<file path="src/rtl/k423_if_pkg.sv">
`default_nettype none
// ============================================================================
// Module      : k423_if_pkg
// Description : Shared constants and the fetch-entry type for instruction fetch.
// Revision    : 1.0 - initial release
// ============================================================================
package k423_if_pkg;

    localparam int          INST_BYTES   = 4;
    localparam int          FETCH_QDEPTH = 2;
    localparam logic [31:0] NOP_INST     = 32'h0000_0013;

    typedef struct packed {
        logic [31:0] pc;
        logic [31:0] inst;
    } fetch_entry_t;

endpackage
`default_nettype wire

</file>
<file path="src/rtl/fetch_queue.sv">
`default_nettype none
// ============================================================================
// Module      : fetch_queue
// Description : Two-entry FIFO for fetched instructions; flush beats push.
// Revision    : 1.0 - initial release
// ============================================================================
module fetch_queue
    import k423_if_pkg::*;
#(
    parameter int WIDTH = 64
) (
    input  logic             clk_i,
    input  logic             rst_n_i,
    input  logic             i_push,
    input  logic             i_pop,
    input  logic             i_flush,
    input  logic [WIDTH-1:0] i_data,
    output logic [1:0]       o_count,
    output logic [WIDTH-1:0] o_head,
    output logic             o_not_empty
);

    logic [WIDTH-1:0] r_mem [FETCH_QDEPTH];
    logic             r_rd_ptr;
    logic             r_wr_ptr;
    logic [1:0]       r_count;
    logic             w_pop;

    assign o_not_empty = (r_count != 2'd0);
    assign w_pop       = i_pop & o_not_empty;
    assign o_count     = r_count;
    assign o_head      = r_mem[r_rd_ptr];

    always_ff @(posedge clk_i or negedge rst_n_i) begin
        if (!rst_n_i) begin
            r_mem[0] <= '0;
            r_mem[1] <= '0;
            r_rd_ptr <= 1'b0;
            r_wr_ptr <= 1'b0;
            r_count  <= 2'd0;
        end else if (i_flush) begin
            r_rd_ptr <= 1'b0;
            r_wr_ptr <= 1'b0;
            r_count  <= 2'd0;
        end else begin
            if (i_push) begin
                r_mem[r_wr_ptr] <= i_data;
                r_wr_ptr        <= ~r_wr_ptr;
            end
            if (w_pop) begin
                r_rd_ptr <= ~r_rd_ptr;
            end
            r_count <= r_count + 2'(i_push) - 2'(w_pop);
        end
    end

    // The fetch credit scheme must never let a push land on a full queue.
    always_ff @(posedge clk_i) begin
        if (rst_n_i && i_push && !i_flush && !w_pop) begin
            assert (r_count < 2'(FETCH_QDEPTH));
        end
    end

endmodule
`default_nettype wire

</file>
<file path="src/rtl/inst_fetch.sv">
`default_nettype none
// ============================================================================
// Module      : inst_fetch
// Description : Sequential instruction fetcher with redirect and 2-deep queue.
// Revision    : 1.0 - initial release
// ============================================================================
module inst_fetch
    import k423_if_pkg::*;
#(
    parameter int                    ADDR_WIDTH = 32,
    parameter int                    DATA_WIDTH = 32,
    parameter logic [ADDR_WIDTH-1:0] RESET_PC   = '0
) (
    input  logic                  clk_i,
    input  logic                  rst_n_i,
    input  logic                  fetch_en_i,
    output logic                  mem_en_o,
    output logic                  mem_we_o,
    output logic [ADDR_WIDTH-1:0] mem_addr_o,
    output logic [DATA_WIDTH-1:0] mem_wdata_o,
    input  logic [DATA_WIDTH-1:0] mem_rdata_i,
    input  logic                  redirect_i,
    input  logic [ADDR_WIDTH-1:0] redirect_pc_i,
    output logic                  if_valid_o,
    input  logic                  if_ready_i,
    output logic [DATA_WIDTH-1:0] if_inst_o,
    output logic [ADDR_WIDTH-1:0] if_pc_o
);

    localparam logic [ADDR_WIDTH-1:0] c_ALIGN_MASK = ~ADDR_WIDTH'(INST_BYTES - 1);

    logic [ADDR_WIDTH-1:0]            r_pc;
    logic                             r_inflight;
    logic [ADDR_WIDTH-1:0]            r_inflight_pc;
    logic [1:0]                       w_count;
    logic [ADDR_WIDTH+DATA_WIDTH-1:0] w_head;
    logic                             w_pop;
    logic                             w_push;
    logic                             w_credit;

    assign w_pop    = if_valid_o & if_ready_i;
    assign w_credit = (3'(w_count) + 3'(r_inflight)) < 3'(FETCH_QDEPTH);
    assign w_push   = r_inflight & ~redirect_i;

    // Reset gates issue directly so the request drops the moment reset asserts.
    assign mem_en_o    = rst_n_i & fetch_en_i & ~redirect_i & (w_credit | w_pop);
    assign mem_we_o    = 1'b0;
    assign mem_wdata_o = '0;
    assign mem_addr_o  = r_pc;

    assign {if_pc_o, if_inst_o} = w_head;

    always_ff @(posedge clk_i or negedge rst_n_i) begin
        if (!rst_n_i) begin
            r_pc          <= RESET_PC;
            r_inflight    <= 1'b0;
            r_inflight_pc <= '0;
        end else if (redirect_i) begin
            r_pc       <= redirect_pc_i & c_ALIGN_MASK;
            r_inflight <= 1'b0;
        end else if (mem_en_o) begin
            r_pc          <= r_pc + ADDR_WIDTH'(INST_BYTES);
            r_inflight    <= 1'b1;
            r_inflight_pc <= r_pc;
        end else begin
            r_inflight <= 1'b0;
        end
    end

    fetch_queue #(
        .WIDTH (ADDR_WIDTH + DATA_WIDTH)
    ) u_queue (
        .clk_i       (clk_i),
        .rst_n_i     (rst_n_i),
        .i_push      (w_push),
        .i_pop       (w_pop),
        .i_flush     (redirect_i),
        .i_data      ({r_inflight_pc, mem_rdata_i}),
        .o_count     (w_count),
        .o_head      (w_head),
        .o_not_empty (if_valid_o)
    );

endmodule
`default_nettype wire

</file>
<file path="config.mk">
export PLATFORM = ihp-sg13g2
export DESIGN_NAME = inst_fetch
export DESIGN_NICKNAME = d
export VERILOG_FILES = /design/src/rtl/k423_if_pkg.sv /design/src/rtl/fetch_queue.sv /design/src/rtl/inst_fetch.sv
export SDC_FILE = /design/constraint.sdc
export NUM_CORES = 1
export LEC_CHECK = 0
export BUFFER_PORTS_ARGS = -buffer_cell sg13g2_buf_2
export CAP_MARGIN = 30
export CORE_MARGIN = 20
export CORE_UTILIZATION = 45
export CTS_CLUSTER_DIAMETER = 80
export DETAILED_ROUTE_END_ITERATION = 10
export PLACE_DENSITY = 0.72
export SETUP_SLACK_MARGIN = 0.5
export SLEW_MARGIN = 20
export SYNTH_ARGS = -nofsm -noshare
export SYNTH_HDL_FRONTEND = slang
export SYNTH_HIERARCHICAL = 1
export SYNTH_SLANG_ARGS = --single-unit
</file>
<file path="constraint.sdc">
create_clock -name clk_i -period 1.5 [get_ports clk_i]
set_input_delay 0.225 -clock clk_i [delete_from_list [all_inputs] [get_ports clk_i]]
set_output_delay 0.225 -clock clk_i [all_outputs]
set_load 0.01 [all_outputs]
</file>
==> summary.txt <==
Finish
  • Final Core Density: 0.6367
  • FILL cells: ~1.5k
  • N_diodes: 0
  • Share of cells above drive strength 1: 0.4287
  • Final Net Count: between 1k and 1.5k
  • Area overhead of the layout relative to synthesis: 36.69%

Logic synthesis
  • Synth top area cells: dfrbpq_1 57%, mux2_1 17%, mux2_2 8.0%, buf_16 1.9%, buf_1 1.8%
  • Synth Instances: 670
  • Area share of the leading cell type in the synthesized netlist: 0.5737
  • Main synth FF type: dfrbpq_1
  • Synthesized area: around 0.016 mm2
  • Avg Synthesized Cell Area: around 25 um2
  • Register bit total from synthesis: 193
  • Synth area leader: dfrbpq_1
  • Number of synthesis warnings: 4
  • Post-synthesis cell type count: 35
  • Post-synthesis sequential area ratio: 0.5737

Status
  • Failing checks: fanout limit
  • Outcome: complete, but fails checks

Route
  • DRT Wirelength: approximately 33 mm
  • DR vias: 6021
  • DRC Markers: 0
  • Metal3 wire length: roughly 15 mm
  • Post-route ant nets: 0
  • Avg Vias per Cell: ~5.9
  • Initial DRT Pass Iterations: 4
  • WL/cell: about 32 um
  • Wl on Metal2: around 18 mm
  • DR iter-0 viols: 250
  • Metal4 routed WL: 483 um

GRT
  • GRT Resource Usage Total: 0.07935
  • First-pass GRT wire length: 49.16 mm
  • Vias in the first global route: 6745
  • Grt ovf: 0
  • Largest net degree at the start of global routing: 17
  • Initial antenna violation count: 0

Placement
  • GP Congestion: about 0.58
  • DP HPWL: 23.84 mm
  • IO Port Bufs: 162

Critical path
  • Critical path origin: u_queue/o_count[0]$_DFF_PN0_
  • Arrival @ worst endpoint: between 1 and 1.5 ns
  • Peak fanout along the critical path: 3
  • Worst r2r src: mem_addr_o[5]$_DFFE_PN0P_
  • CP Class: flop to output pin
  • Req. time, crit path: ~1.3 ns
  • Setup crit end kind: output pin
  • Crit path launch type: flop

Pwr
  • VDD IR max: ~12 mV
  • Leak: between 1000 and 1500 nW
  • Power Density: 665.0 mW/mm2

Floorplanning
  • Tapcells: 0
  • Std-Cell Rows: slightly below 50
  • Io pins: 200
  • Die Span X: between 200 and 250 um
  • Die height: between 200 and 250 um
  • Starting Density: 0.4657
  • Die area: around 0.054 mm2
  • Core box area: ~0.035 mm2

STA
  • Fin. Hold Viols: 0
  • Max_slew headroom: 0.9077
  • Worst Tran Pin Value: about 0.23 ns
  • FMAX: between 700 and 800 MHz
  • Finish-stage setup viols: 0
  • RSZ-0062 raised after global routing: true
  • Clk_skew: roughly 0.0052 ns
  • Max-fanout violation count: 1
  • Setup TNS: 0 ns
  • Fin. max-slew vios: 0
  • Fin crit share: 0.9168
  • Final Critical Period: around 1.4 ns

Clock network
  • Worst-path clk slew: approximately 0.03 ns
  • Clock Latency Late Sink: between 0.3 and 0.4 ns
  • TritonCTS clock tree: done
  • Number of CTS-inserted buffers: 49
  • # clock sinks: roughly 190
  • H-tree depth: 5
  • Root Buffer: buf_8
  • Max Buffers Root-to-Sink: 3

Worst hold path
  • Hold WC Path Type: primary input to flop
  • Critical hold path startpoint: redirect_pc_i[3]

Flow run
  • Max-Cap Viols: 0
## kinds of logic after synthesis
logic type,synth area share
other,0.0004404
and+or+nand+nor,0.06297
xor gates and xnor gates,0.02730
muxes,0.2539
DFF,0.5737
buffers and inverters,0.06242
AOI/OAI and AO/OA,0.01927
## per-layer routing
| layer | GRT usage | share of wire | vias up |
|---|---|---|---|
| Metal4 | 0.002273 | 0.015 | 0 |
| Metal5 | 0 | 0 | - |
| Metal2 | 0.1896 | 0.53 | 2791 |
| Metal1 | - | - | 3167 |
| Metal3 | 0.1316 | 0.45 | 63 |
## where the power goes
group          internal, mW  switching, mW
Sequential             8.02          0.354
Clock                  3.20           1.56
Combinational          1.13          0.714
Total                  12.3           2.63
## synthesized netlist by cell type, types with 2 or more instances
library cell,number
and2_1,4
xnor2_1,19
nand4_1,10
nand3_1,13
mux2_2,66
xor2_1,12
dfrbpq_1,193
and3_1,2
buf_1,42
nor2b_1,4
nor2_1,5
buf_16,7
or4_1,2
mux2_1,158
buf_2,11
inv_1,3
nor2b_2,3
buf_8,8
and4_1,3
nor4_1,13
a21oi_1,2
buf_4,6
nand2_1,39
nor4_2,2
nor3_1,4
o21ai_1,30
## flip-flops by register name, indices dropped and copies added (netlist names)
signal,cells
u_queue/r_rd_ptr,1
u_queue/r_mem,128
r_inflight_pc,30
mem_addr_o,30
r_inflight,1
u_queue/r_wr_ptr,1
u_queue/o_count,2
## timing repair
item	4_1_cts	5_1_grt
setup endpoints to repair	288	305
hold buffers	16	0
setup buffers	42	16
gates resized for setup	148	79
endpoints found under the hold margin	16	0
pin swaps	21	24
## worst paths after layout
path | end | slack (ns) | depth (start not counted)
max | mem_en_o | 0.12 | 6
min | mem_addr_o[3]$_DFFE_PN0P_ | 0.02 | 3
max reg2reg | mem_addr_o[15]$_DFFE_PN0P_ | 0.16 | 9
min reg2reg | u_queue/r_mem[44]$_DFFE_PN0P_ | 0.32 | 1
max in group asynchronous | u_queue/r_mem[80]$_DFFE_PN0P_ | 0.54 | 5
min in group asynchronous | mem_addr_o[19]$_DFFE_PN0P_ | 0.21 | 2
## cell type report
| class | instances | area [um2] | area share |
|---|---|---|---|
| clock inverters | 1 | 5.443 | 0.0002416 |
| clock buffers | 54 | 1540 | 0.06838 |
| tie cells | 39 | 283.0 | 0.01256 |
| inverters | 3 | 18.14 | 0.0008054 |
| repair buffers | 336 | 4993 | 0.2216 |
| multi-input cells | 398 | 6183 | 0.2745 |
| flip-flops and latches | 193 | 9504 | 0.4219 |
## through the flow
step / setup slack, ns / total power [mW] / hold slack (ns) / cells / instance area [um2]
floorplan: 0.3038 / 9.328 / 0.2809 / 708 / 17160
global placement: 0.05725 / 10.10 / 0.3085 / 895 / 18270
global route: 0.04963 / 15.48 / 0.002937 / 1024 / 22530
detailed placement: 0.06418 / 10.13 / 0.3096 / 895 / 18270
CTS: 0.1080 / 15.00 / 0.0001626 / 1008 / 21580
finish: 0.1248 / 14.98 / 0.02457 / 1024 / 22530
## cell usage in the layout, fill, tap and decap left out, drive strengths merged
cell / count
and3: 2
dfrbpq: 193
nand2: 39
nor2: 5
nor3: 4
nor2b: 7
a21o: 1
and4: 3
and2: 4
nand2b: 1
nand3: 13
mux2: 224
a21oi: 3
inv: 4
or2: 1
dlygate4sd3: 16
or3: 2
xnor2: 19
or4: 3
nor4: 15
nand4: 10
buf: 374
tielo: 39
xor2: 12
o21ai: 30
## worst max-delay path, stage by stage (launching register included)
cell	delay [ns]
dfrbpq_2	0.20
or2_1	0.09
nand2_2	0.06
a21oi_2	0.07
nor2b_2	0.18
buf_8	0.11
buf_8	0.07
Power figures use the tool's default switching activity.
